<file path="src/rtl/csl_adder_pipe.sv">
// csl_adder_pipe: parametrised carry-select adder, one BLOCK-bit block resolved per pipeline stage.
// Latency: NUM_BLK = WIDTH/BLOCK cycles from accept to out_valid; throughput one operation per cycle.
// Backpressure: all stages advance together only when !out_valid || out_ready; in_ready mirrors that.
// Optional build macro CSL_OVF_EN adds output ovf (two's-complement signed overflow of the sum).
module csl_adder_pipe #(
    parameter int WIDTH = 32,
    parameter int BLOCK = 8
) (
    input  logic             clk,
    input  logic             rst_n,
    input  logic             in_valid,
    output logic             in_ready,
    input  logic [WIDTH-1:0] A,
    input  logic [WIDTH-1:0] B,
    input  logic             cin,
    output logic             out_valid,
    input  logic             out_ready,
    output logic [WIDTH-1:0] sum,
    output logic             cout
`ifdef CSL_OVF_EN
    ,
    output logic             ovf
`endif
);

    localparam int NUM_BLK = WIDTH / BLOCK;

    // Operands must split into whole blocks; anything else is a configuration error.
    if ((WIDTH % BLOCK) != 0) begin : g_bad_cfg
        $error("csl_adder_pipe: WIDTH (%0d) must be a multiple of BLOCK (%0d)", WIDTH, BLOCK);
    end

    // Per-stage state. x_q holds a rotating word: finished sum blocks enter at the
    // top while unconsumed A blocks shift down, so the next A block always sits at
    // bits [BLOCK-1:0]. After the last stage x_q is exactly the sum. b_q holds the
    // unconsumed B blocks shifted down the same way.
    logic             vld_q [NUM_BLK];
    logic             vld_d [NUM_BLK];
    logic             cy_q  [NUM_BLK];
    logic             cy_d  [NUM_BLK];
    logic [WIDTH-1:0] x_q   [NUM_BLK];
    logic [WIDTH-1:0] x_d   [NUM_BLK];
    logic [WIDTH-1:0] b_q   [NUM_BLK];
    logic [WIDTH-1:0] b_d   [NUM_BLK];

`ifdef CSL_OVF_EN
    // Operand sign bits travel alongside the data; the rotating word loses A's MSB.
    logic             sa_q  [NUM_BLK];
    logic             sa_d  [NUM_BLK];
    logic             sb_q  [NUM_BLK];
    logic             sb_d  [NUM_BLK];
`endif

    // Stage inputs: stage 0 reads the ports, stage k reads stage k-1's registers.
    logic [WIDTH-1:0] a_src [NUM_BLK];
    logic [WIDTH-1:0] b_src [NUM_BLK];
    logic             c_src [NUM_BLK];
    logic             v_src [NUM_BLK];

    // Both carry-in candidates per block, and the one picked by the incoming carry.
    logic [BLOCK:0]   s0    [NUM_BLK];
    logic [BLOCK:0]   s1    [NUM_BLK];
    logic [BLOCK:0]   sel   [NUM_BLK];

    logic             adv;

    // Whole pipeline moves in lockstep; it only stalls when a finished result is refused.
    assign adv       = !vld_q[NUM_BLK-1] || out_ready;
    assign in_ready  = adv;

    assign out_valid = vld_q[NUM_BLK-1];
    assign sum       = x_q[NUM_BLK-1];
    assign cout      = cy_q[NUM_BLK-1];

`ifdef CSL_OVF_EN
    assign ovf = (sa_q[NUM_BLK-1] == sb_q[NUM_BLK-1]) &&
                 (x_q[NUM_BLK-1][WIDTH-1] != sa_q[NUM_BLK-1]);
`endif

    // Route each stage's operands: ports into stage 0, previous stage registers onward.
    always_comb begin
        a_src[0] = A;
        b_src[0] = B;
        c_src[0] = cin;
        v_src[0] = in_valid;
        for (int k = 1; k < NUM_BLK; k++) begin
            a_src[k] = x_q[k-1];
            b_src[k] = b_q[k-1];
            c_src[k] = cy_q[k-1];
            v_src[k] = vld_q[k-1];
        end
    end

    // Carry-select block adders and next-state for every stage.
    always_comb begin
        for (int k = 0; k < NUM_BLK; k++) begin
            s0[k]    = {1'b0, a_src[k][BLOCK-1:0]} + {1'b0, b_src[k][BLOCK-1:0]};
            s1[k]    = {1'b0, a_src[k][BLOCK-1:0]} + {1'b0, b_src[k][BLOCK-1:0]}
                       + {{BLOCK{1'b0}}, 1'b1};
            sel[k]   = c_src[k] ? s1[k] : s0[k];
            // Drop the consumed A block from the bottom, insert its sum block at the top.
            x_d[k]   = (a_src[k] >> BLOCK) | (WIDTH'(sel[k][BLOCK-1:0]) << (WIDTH - BLOCK));
            b_d[k]   = b_src[k] >> BLOCK;
            cy_d[k]  = sel[k][BLOCK];
            vld_d[k] = v_src[k];
        end
    end

`ifdef CSL_OVF_EN
    // Sign-bit skew chain for the overflow flag.
    always_comb begin
        sa_d[0] = A[WIDTH-1];
        sb_d[0] = B[WIDTH-1];
        for (int k = 1; k < NUM_BLK; k++) begin
            sa_d[k] = sa_q[k-1];
            sb_d[k] = sb_q[k-1];
        end
    end

    // Sign-bit registers share the pipeline's reset and advance.
    always_ff @(posedge clk) begin
        if (!rst_n) begin
            for (int k = 0; k < NUM_BLK; k++) begin
                sa_q[k] <= 1'b0;
                sb_q[k] <= 1'b0;
            end
        end else if (adv) begin
            for (int k = 0; k < NUM_BLK; k++) begin
                sa_q[k] <= sa_d[k];
                sb_q[k] <= sb_d[k];
            end
        end
    end
`endif

    // Stage registers: synchronous clear discards everything in flight; otherwise
    // every stage loads together on advance and holds while the output is stalled.
    always_ff @(posedge clk) begin
        if (!rst_n) begin
            for (int k = 0; k < NUM_BLK; k++) begin
                vld_q[k] <= 1'b0;
                cy_q[k]  <= 1'b0;
                x_q[k]   <= '0;
                b_q[k]   <= '0;
            end
        end else if (adv) begin
            for (int k = 0; k < NUM_BLK; k++) begin
                vld_q[k] <= vld_d[k];
                cy_q[k]  <= cy_d[k];
                x_q[k]   <= x_d[k];
                b_q[k]   <= b_d[k];
            end
        end
    end

endmodule

</file>
<file path="config.mk">
export PLATFORM = ihp-sg13g2
export DESIGN_NAME = csl_adder_pipe
export DESIGN_NICKNAME = d
export VERILOG_FILES = /design/src/rtl/csl_adder_pipe.sv
export SDC_FILE = /design/constraint.sdc
export NUM_CORES = 1
export LEC_CHECK = 0
export BUFFER_PORTS_ARGS = -buffer_cell sg13g2_buf_2
export CAP_MARGIN = 40
export CORE_MARGIN = 30
export CORE_UTILIZATION = 35
export CTS_BUF_LIST = sg13g2_buf_16
export DETAILED_ROUTE_END_ITERATION = 7
export PLACE_DENSITY_LB_ADDON = 0.12
export SLEW_MARGIN = 20
export SYNTH_ARGS = -nofsm -noshare
export SYNTH_HDL_FRONTEND = slang
export SYNTH_SLANG_ARGS = --single-unit
</file>
<file path="constraint.sdc">
create_clock -name clk -period 1.52 [get_ports clk]
set_input_delay 0.152 -clock clk [delete_from_list [all_inputs] [get_ports clk]]
set_output_delay 0.152 -clock clk [all_outputs]
set_load 0.005 [all_outputs]
</file>
==> results of run 1 <==
layout by cell type, fill, tap and decap left out, types with 17 or more instances in the layout:
cell	n
nand2_1	308
tiehi	184
dfrbpq_1	178
a21oi_1	174
buf_1	123
buf_2	117
nor2_1	55
o21ai_1	50
buf_16	49
xnor2_1	45
nand3_1	39
inv_1	27
and2_1	25
a21o_1	17
power breakdown:
| part | internal (mW) | total (mW) | switching (mW) |
|---|---|---|---|
| clock | 4.68 | 6.52 | 1.83 |
| combinational | 0.313 | 0.733 | 0.420 |
| sequential | 6.87 | 6.98 | 0.114 |
| total | 11.9 | 14.2 | 2.36 |
worst register-to-register path: cells and delay by family, from the launching register on:
family | cells | stage delay (ns)
DFF | 1 | 0.21
muxes | 1 | 0.17
AOI/OAI and AO/OA | 4 | 0.52
and+or+nand+nor | 3 | 0.39
cells by family (layout without fill, tap and decap cells):
kind of cell,Yosys count,count (layout)
compound gates,260,260
flops,184,184
xor+xnor,60,60
other cells,1,184
mux,12,12
buf+inv,117,326
simple gates,528,528
worst paths after layout:
kind	start	to	slack, ns
worst min register to register	b_q[0][13]	b_q[0][13]	0.29
worst max register to register	x_q[0][64]	x_q[0][126]	0.10
worst min-delay path	B[22]	b_q[0][14]	0.04
worst max-delay path	x_q[0][64]	x_q[0][126]	0.10
Yosys cell counts:
cell      count  share of area [%]
a21oi_2       4               0.32
xor2_1       15                1.2
nand2b_1     13               0.65
a21o_1       17                1.2
and2_1       25                1.3
nor3_1       15               0.75
xnor2_1      45                3.6
a221oi_1      8               0.64
a21oi_1     176                8.8
or2_1        10               0.50
inv_1        19               0.57
nand2_2       2               0.12
buf_1        73                2.9
nor4_1        4               0.24
nor2b_1       2               0.10
dfrbpq_1    184                 50
nor4_2        2               0.24
tiehi         1              0.040
or3_1         5               0.35
and3_1       15                1.1
buf_4         3               0.24
or3_2         1              0.080
nor2_1       55                2.2
mux2_1       12                1.2
o21ai_1      50                2.5
buf_8        18                2.3
or4_1         6               0.48
nand2_1     308                 12
nand3_1      39                2.0
and4_1        1              0.080
a22oi_1       5               0.30
nor2_2        1              0.060
buf_2         4               0.20
nand4_1      15               0.90
nand3b_1      9               0.63
routing by layer:
metal,track usage (%),vias to the layer above
Metal1,-,4620
Metal2,13.5,3548
Metal3,9.47,37
Metal4,0,0
Metal5,0,-
registers in the layout, indices dropped and copies added, names as in the netlist:
| signal | cells |
|---|---|
| b_q | 48 |
| x_q | 128 |
| cy_q | 4 |
| vld_q | 4 |
cell type report:
cell class / instances / area share [%]
clock buffers: 49 / 9.75
flip-flops and latches: 184 / 39.6
inverters: 19 / 0.453
repair buffers: 250 / 9.36
tie cells: 184 / 5.86
clock inverters: 8 / 0.191
multi-input cells: 860 / 34.8
per-stage QoR:
| stage | setup WS, ns | utilization [%] |
|---|---|---|
| final | 0.104 | 44.3 |
| after global placement | 0.0671 | 39.6 |
| after floorplan | 0.152 | - |
| after detailed placement | 0.0305 | 39.6 |
| after global routing | -0.0124 | 44.3 |
| after CTS | 0.0149 | 44.2 |
what timing repair did:
action / in CTS / in global routing
hold buffers: 5 / 0
endpoints found under the hold margin: 5 / 0
setup endpoints to repair: 0 / 14
setup buffers: 0 / 5
resized for setup: 0 / 11
==> qor.txt, run 1 <==
Vias in the first global route: 8,864
Register area: 0.00902 mm²
Critical Path Stages: 8
Syn Area/Cell: 15.6 µm²
Complex-gate fraction of the synthesized area: 13.8%
DR WL/cell: 22.6 µm
XOR/XNOR share of the synthesized area: 4.81%
LEAKAGE: 1910 nW
CP arrival: 1.58 ns
Placed cell area: 0.0204 mm²
Core box area: 0.0515 mm²
Routed wl Metal4: 182 µm
Via density: 5.28
Via count: 8,205
Row count: 60
Initial cell density of the core: 35.1%
Horiz. Die Dim: 287 µm
H-tree levels: 5
Worst Skew: 0.00515 ns
Post-synthesis cell area: 0.0181 mm²
Footprint of the multi-input gates: 0.00794 mm²
# Taps: 0
CTS tree: done
Number of routed nets with antenna violations: 0
Clock slew at reported path FFs: 0.02 ns
Worst slew pin tran: 0.260 ns
P&R area growth vs syn: 26.1%
Setup TNS: 0 ns
Metal2 WL: 18,900 µm
DRT iter0 DRCs: 286
Post-synthesis cell type count: 35
Worst-Skew Late Latency: 0.29 ns
Delay-heaviest family, CP: compound AO/OA/AOI/OAI gates
Port bufs: 103
Critical path class: reg -> reg
Hold depth: 3
Slowest CP cell: or4_1
Critical Path Sink Type: flip-flop
Fmax achieved: 706 MHz
Failing checks: fanout limit
Routability cong.: 0.506
Die extent in y: 287 µm
Yosys warns: 1
Tightest Hold Check Type: in -> reg
Pwr per Cell Area: 624 mW/mm²
Die area: 0.0826 mm²
Number of antenna violations at the first check in global routing: 0
Max VDD drop: 17.1 mV
Power Total: 14.2 mW
Final Hold Vio Count: 0
Ports: 104
Buffers and inverters on the worst path: 0
Worst relative slew slack: 89.6%
Iteration count of the initial detailed-routing pass: 4
Num CTS Buffers: 49
Required @ worst endpoint: 1.69 ns
Synthesis-stage register bit count: 184
Status: finished with violations
Longest Clk Path Bufs: 3
Root Buffer: buf_16
Worst-path fanout max: 7
Placed Cells: 1,487
Fin. max-slew vios: 0
Post-synthesis mux area share: 1.20%
DRC viols: 0
Crit path largest cell delay: 0.23 ns
FILL cells: 3,192
First-pass GRT wire length: 55,000 µm
Final cell count without fillers: 1,554
Hold Slack: 0.0396 ns
Tmin final: 1.42 ns
Largest family of logic cells by synthesized area: simple AND/OR/NAND/NOR gates
Fin area: 0.0228 mm²
Number of max-cap violations: 0
Seq/Total Area, Yosys: 49.8%
Uppermost layer routed: Metal4
Final setup violation count: 0
Worst path cell trace: a22oi_1 > o21ai_1 > a21oi_2 > or4_1 > a221oi_1 > nand3b_1 > mux2_1 > nor2_1
Largest net degree at the start of global routing: 17
Crit start category: flip-flop
R2R depth: 8
Clk sinks: 184
Routed wl Metal3: 16,100 µm
Max-fanout violation count: 1
Final Cycle Share: 93.2%
DRT Wirelength: 35,200 µm
Mapped Cells: 1,162
Fraction of layout cells with a size suffix above 1: 12.3%
Post-synthesis simple-gate area fraction: 24.0%
Ant. Diodes: 0
NumNets Final: 1,617
Dpl hpwl: 27,600 µm
GRT Overall Usage: 5.65%
Total congestion overflow: 0
Power figures use the tool's default switching activity.
==> run 2, diff against run 1 <==
ABC_AREA = 1   (was unset)
==> run 2 against run 1 <==
Effect of this change:
- the run still ends with fanout limit unresolved
- combinational power shrank 11%
- setup slack worse by 0.053 ns
- clock-buffer cell count is the same
- core utilization grew 2.9 points
==> qor.txt, run 2 <==
GRT Overall Usage: 5.31% (-0.35 points)
Critical Path Sink Type: flip-flop
CP arrival: 1.64 ns (+0.06 ns)
Post-synthesis cell area: 0.0156 mm² (-14%)
Synthesis-stage register bit count: 184 (unchanged)
Number of antenna violations at the first check in global routing: 0 (unchanged)
Final setup violation count: 0 (unchanged)
Final Core Density: 47.2% (+2.9 points)
Num CTS Buffers: 49 (unchanged)
Count leader, synth: nand2_1
Pwr per Cell Area: 680 mW/mm² (+9.0%)
Die area: 0.0734 mm² (-11%)
Power Total: 14.1 mW (-1.1%)
Seq/Total Area, Yosys: 57.9% (+8.0 points)
Worst relative slew slack: 92.3% (+2.7 points)
Max reg flops: 128 (unchanged)
Failing checks: fanout limit
Status: finished with violations
Largest family of logic cells by synthesized area: simple AND/OR/NAND/NOR gates
Fin. max-slew vios: 0 (unchanged)
Total congestion overflow: 0 (unchanged)
Max VDD drop: 28.8 mV (+68%)
Biggest regs: x_q: 128 flops, b_q: 48 flops
Port bufs: 103 (unchanged)
R2R depth: 13 (+5)
Metal2 WL: 14,300 µm (-24%)
Vias in the first global route: 7,148 (-19%)
Placed Cells: 1,315 (-12%)
Final cell count without fillers: 1,386 (-11%)
H-tree levels: 5 (unchanged)
Ant. Diodes: 0 (unchanged)
Clock slew at reported path FFs: 0.02 ns (about the same)
Row count: 55 (-8.3%)
Worst r2r src: b_q[0][50]
Number of max-cap violations: 0 (unchanged)
Complex-gate fraction of the synthesized area: 10.6% (-3.2 points)
Clk sinks: 184 (unchanged)
Crit path largest cell delay: 0.20 ns (-0.03 ns)
Required @ worst endpoint: 1.69 ns (about the same)
First-pass GRT wire length: 44,800 µm (-19%)
Routability cong.: 0.490 (-3.3%)
Largest Register: x_q
Slack of the worst reg-to-reg path: 0.05 ns (-0.05 ns)
DRT iter0 DRCs: 165 (-42%)
Core box area: 0.0438 mm² (-15%)
Ys flop type: dfrbpq_1
Critical path class: reg -> reg
Worst path cell trace: xor2_1 > nand3_1 > buf_1 > nor2b_2 > inv_1 > nor2_2 > and2_2 > nand2_2 > or2_1 > nand2b_1 > nand2_1 > nand3_1 > nand2_1
Worst slack, placed: 0.0528 ns (+0.0223 ns)
Most frequent cells in the layout: nand2_1, tiehi, dfrbpq_1, o21ai_1, inv_1
R2R Path End: x_q[0][127]
Worst Hold End: b_q[0][8]
Final Hold Vio Count: 0 (unchanged)
Via density: 4.68 (-11%)
Yosys warns: 1 (unchanged)
Worst-Skew Late Latency: 0.29 ns (about the same)
P&R area growth vs syn: 32.8%
Die extent in y: 271 µm (-5.7%)
Final setup margin: 0.0506 ns (-0.0533 ns)
Hold depth: 3 (unchanged)
# Taps: 0 (unchanged)
Post-synthesis cell type count: 25 (-29%)
DR WL/cell: 20.7 µm (-8.6%)
Iteration count of the initial detailed-routing pass: 4 (unchanged)
Worst slew pin tran: 0.193 ns (-0.0671 ns)
Hold path start: B[16]
Fraction of layout cells with a size suffix above 1: 16.9% (+4.6 points)
Mapped Cells: 990 (-15%)
Longest Clk Path Bufs: 3 (unchanged)
CTS tree: done
Ports: 104 (unchanged)
List of most frequent post-synthesis cells: nand2_1, dfrbpq_1, o21ai_1, inv_1, xor2_1
Dominant cells by area after synthesis: dfrbpq_1, nand2_1, o21ai_1
DRC viols: 0 (unchanged)
Setup TNS: 0 ns (unchanged)
Worst Skew: 0.00580 ns (+0.000647 ns)
Max-fanout violation count: 1 (unchanged)
Number of routed nets with antenna violations: 0 (unchanged)
XOR/XNOR share of the synthesized area: 4.47% (-0.34 points)
Routed wl Metal4: 124 µm (-32%)
Tightest Hold Check Type: in -> reg
Most common cell after layout, fill and taps aside: nand2_1
Routed wl Metal3: 14,200 µm (-12%)
Share of the synthesized area in the top cell type: 57.9% (+8.0 points)
LEAKAGE: 1570 nW (-18%)
Worst-path fanout max: 4 (-3)
RSZ-0062 raised after global routing: yes
Tmin final: 1.47 ns (+0.0533 ns)
NumNets Final: 1,449 (-10%)
Post-synthesis mux area share: 0% (-1.2 points)
Fmax achieved: 681 MHz (-3.6%)
Crit start category: flip-flop
Largest net degree at the start of global routing: 17 (unchanged)
Post-synthesis simple-gate area fraction: 20.0% (-4.1 points)
Slowest CP cell: dfrbpq_1
Via count: 6,490 (-21%)
Horiz. Die Dim: 271 µm (-5.7%)
Dpl hpwl: 22,500 µm (-19%)
Initial cell density of the core: 35.6% (+0.44 points)
DRT Wirelength: 28,700 µm (-19%)
Root Buffer: buf_16
Cell taking the most area after synthesis: dfrbpq_1
Syn Area/Cell: 15.7 µm² (+1.1%)
Final Cycle Share: 96.7% (+3.5 points)
## run 2: cell count changes in the layout (fill, tap and decap cells not counted), sizes merged, moves of 19 or more
cell and change:
xnor2 -41, and2 -19, nor2 -30, buf -56, o21ai +123, xor2 +29, a21oi -175, inv +126
## run 2: how the worst max path moves through the flow
stage	from	to	slack (ns)	cells past startpoint
6_report	b_q[0][50]	x_q[0][127]	0.05	13
5_1_grt	x_q[0][65]	cy_q[0][3]	-0.05	14
4_1_cts	b_q[0][50]	cy_q[0][3]	0.11	16
3_5_place_dp	B[0]	x_q[0][31]	0.05	14
3_3_place_gp	B[0]	x_q[0][31]	0.06	14
2_1_floorplan	x_q[0][34]	cy_q[0][2]	0.24	12
## run 2: kinds of logic after synthesis
logic type             count (synthesis)
XOR/XNOR                              48
other                                  1
AO/OA/AOI/OAI                        181
AND/OR/NAND/NOR                      391
buffers and inverters                185
flip-flops                           184
## run 2: what timing repair did
| action | in CTS | in global routing |
|---|---|---|
| setup buffers | 0 | 7 |
| endpoints found under the hold margin | 6 | 1 |
| hold buffers | 6 | 1 |
| setup endpoints to repair | 0 | 7 |
| resized for setup | 0 | 8 |
## run 2: layer usage
| layer | GRT usage [%] | part of all wire, % | up-vias |
|---|---|---|---|
| Metal1 | - | - | 3831 |
| Metal2 | 11.6 | 50 | 2640 |
| Metal3 | 9.73 | 50 | 19 |
| Metal4 | 0 | 0.43 | 0 |
| Metal5 | 0 | 0 | - |
## run 2: where the power goes
group	total, mW	switching, mW	internal, mW
combinational	0.649	0.384	0.265
sequential	6.95	0.0733	6.87
clock	6.47	1.79	4.68
## run 2: area by class of cell
| cell class | count | area, µm² |
|---|---|---|
| sequential | 184 | 9020 |
| inverter | 145 | 798 |
| multi-input combinational | 620 | 5470 |
| clock buffer | 49 | 2220 |
| tie | 184 | 1340 |
| fill | 2631 | 23100 |
| clock inverter | 8 | 43.5 |
| timing repair buffer | 196 | 1800 |
## run 2: critical path, delay by kind of cell (launching register included)
kind | cells | cell delay (ns)
and+or+nand+nor | 10 | 0.90
DFF | 1 | 0.20
xor gates and xnor gates | 1 | 0.12
buffers and inverters | 2 | 0.14
## run 2: stage by stage
stage,hold WS (ns),instance area (µm²)
floorplan,0.251,16900
global placement,0.274,18200
detailed placement,0.277,18200
CTS,0.0000000555,20600
global route,0.000173,20700
finish,0.0321,20700
==> run 3, diff against run 2 <==
--- a/config.mk
+++ b/config.mk
@@ -15,2 +15,3 @@
 export PLACE_DENSITY_LB_ADDON = 0.12
+export RECOVER_POWER = 25
 export SLEW_MARGIN = 20
--- a/constraint.sdc
+++ b/constraint.sdc
@@ -3,2 +3,2 @@
 set_output_delay 0.152 -clock clk [all_outputs]
-set_load 0.005 [all_outputs]
+set_load 0.1 [all_outputs]
==> run 3 against run 2 <==
Effect of this change:
- the flow still finishes with violations (fanout limit)
- clock power about the same
- clock skew up 0.0012 ns
- global-route usage about the same
- clock-buffer cell count unchanged
- power up 0.98%
- highest routed layer unchanged
==> qor.txt, run 3 (synthesis gave the netlist of run 2 again) <==
Longest Clk Path Bufs: 3 (unchanged)
Vias in the first global route: 7,131 (-0.24%)
Worst slew pin tran: 0.510 ns (+0.317 ns)
GRT Metal3 Usage: 9.67% (-0.056 points)
Slowest CP cell: dfrbpq_1
Crit start category: flip-flop
Clk sinks: 184 (unchanged)
Via count: 6,541 (+0.79%)
Setup TNS: 0 ns (unchanged)
Max reg flops: 128 (unchanged)
Port bufs: 103 (unchanged)
Failing checks: fanout limit
NumNets Final: 1,456 (+0.48%)
Largest Register: x_q
Die extent in y: 271 µm (unchanged)
Required @ worst endpoint: 1.69 ns (about the same)
Worst path cell trace: nand2_1 > nand2_2 > nand3_1 > nand2_2 > xor2_1 > and2_2 > nand2_2 > or2_2 > nand2b_1 > buf_1 > nand3_1 > o21ai_1
Worst r2r src: x_q[0][32]
Ant. Diodes: 0 (unchanged)
Root Buffer: buf_16
CP arrival: 1.57 ns (-0.07 ns)
First-pass GRT wire length: 44,600 µm (-0.37%)
DRT Wirelength: 28,700 µm (+0.17%)
Number of antenna violations at the first check in global routing: 0 (unchanged)
R2R depth: 12 (-1)
Crit path largest cell delay: 0.20 ns (about the same)
Worst-Skew Late Latency: 0.29 ns (about the same)
Most frequent cells in the layout: nand2_1, tiehi, dfrbpq_1, o21ai_1, inv_1
Critical Path Sink Type: flip-flop
Fmax achieved: 716 MHz (+5.1%)
GRT Overall Usage: 5.27% (-0.039 points)
R2R Path End: x_q[0][94]
Setup crit end: x_q[0][94]
Routability cong.: 0.489 (-0.18%)
P&R area growth vs syn: 33.7%
Final setup violation count: 0 (unchanged)
Critical path class: reg -> reg
Tightest Hold Check Type: in -> reg
Most common cell after layout, fill and taps aside: nand2_1
Dpl hpwl: 22,600 µm (+0.66%)
Status: finished with violations
H-tree levels: 5 (unchanged)
Register area: 0.00902 mm² (about the same)
DR WL/cell: 20.6 µm (-0.41%)
DRT iter0 DRCs: 144 (-13%)
Tmin final: 1.40 ns (-0.0719 ns)
Final Cycle Share: 91.9% (-4.7 points)
Initial cell density of the core: 35.6% (unchanged)
Metal2 Use GR: 11.5% (-0.11 points)
Clock slew at reported path FFs: 0.02 ns (about the same)
Via density: 4.69 (+0.21%)
Worst-path fanout max: 4 (unchanged)
CTS tree: done
Number of max-cap violations: 0 (unchanged)
Busiest grt layer: Metal2
Fin. max-slew vios: 0 (unchanged)
Slack of the worst reg-to-reg path: 0.12 ns (+0.07 ns)
LEAKAGE: 1550 nW (-1.4%)
# Taps: 0 (unchanged)
Max-fanout violation count: 1 (unchanged)
RSZ-0062 raised after global routing: no
Final Hold Vio Count: 0 (unchanged)
Largest net degree at the start of global routing: 17 (unchanged)
Core box area: 0.0438 mm² (unchanged)
Fraction of layout cells with a size suffix above 1: 14.4% (-2.5 points)
Worst Skew: 0.00700 ns (+0.00120 ns)
Pwr per Cell Area: 682 mW/mm² (+0.34%)
Max VDD drop: 43.2 mV (+50%)
Horiz. Die Dim: 271 µm (unchanged)
Ports: 104 (unchanged)
Hold depth: 3 (unchanged)
Number of routed nets with antenna violations: 0 (unchanged)
Footprint of the multi-input gates: 0.00547 mm² (about the same)
Worst relative slew slack: 79.7% (-13 points)
Row count: 55 (unchanged)
Total congestion overflow: 0 (unchanged)
Metal4 usage: 0% (unchanged)
DRC viols: 0 (unchanged)
Iteration count of the initial detailed-routing pass: 7 (+3)
CP Launch Point: x_q[0][32]
Hold Slack: 0.0337 ns (+0.00160 ns)
Most used cell, CP: nand2_2
Biggest regs: x_q: 128 flops, b_q: 48 flops
FILL cells: 2,686 (+2.1%)
Num CTS Buffers: 49 (unchanged)
Die area: 0.0734 mm² (unchanged)
==> run 3: cell count changes in the layout (fill, tap and decap cells not counted), moves of 2 or more <==
cell           change
buf_8              +2
buf_4              -5
dlygate4sd3_1     +15
buf_2             -32
inv_2              +2
buf_1             +27
==> run 3: worst min path at each step <==
stage	endpoint	slack [ns]	start
3_5_place_dp	x_q[0][40]	0.28	x_q[0][40]
6_report	x_q[0][11]	0.03	A[19]
5_1_grt	b_q[0][7]	0.0009	B[15]
2_1_floorplan	b_q[0][10]	0.25	B[18]
4_1_cts	b_q[0][11]	0.0003	B[19]
3_3_place_gp	x_q[0][74]	0.27	x_q[0][50]
==> run 3: timing repair <==
| item | CTS | global route |
|---|---|---|
| gates resized for setup | 0 | 8 |
| endpoints found under the hold margin | 2 | 20 |
| hold buffers | 2 | 20 |
| setup endpoints to repair | 0 | 5 |
| setup buffers | 0 | 4 |
==> run 3: area by class of cell <==
class	instances	area share, %
repair buffers	203	9.23
inverters	145	3.85
multi-input cells	620	26.3
clock inverters	9	0.235
clock buffers	49	10.7
tie cells	184	6.41
flip-flops and latches	184	43.3
==> run 3: routing by layer <==
layer | routed length (µm) | part of all wire (%)
Metal2 | 14500 | 50
Metal3 | 14100 | 49
Metal4 | 99 | 0.34
Metal5 | 0 | 0
==> run 3: metrics by stage <==
step	worst slack (ns)	std cells	cell area (µm²)	util [%]	total power, mW
after global routing	0.00310	1394	20800	47.5	14.6
after CTS	0.0938	1370	20500	46.9	14.3
after floorplan	0.0532	1173	16900	-	7.49
after global placement	0.0884	1309	18200	41.6	7.73
after detailed placement	0.0675	1310	18200	41.6	7.74
final	0.123	1394	20800	47.5	14.2
==> run 3: worst max-delay path, delay by kind of cell, from the launching register on <==
family                    cells  cell delay [ns]
and+or+nand+nor               9             0.83
DFF                           1             0.20
xor gates and xnor gates      1             0.13
buffers and inverters         1             0.08
AOI/OAI and AO/OA             1             0.04
==> run 3: report_power, final <==
part	switching [mW]	internal (mW)	total, mW
Sequential	0.0728	6.87	6.95
Clock	1.80	4.68	6.49
Combinational	0.487	0.281	0.768
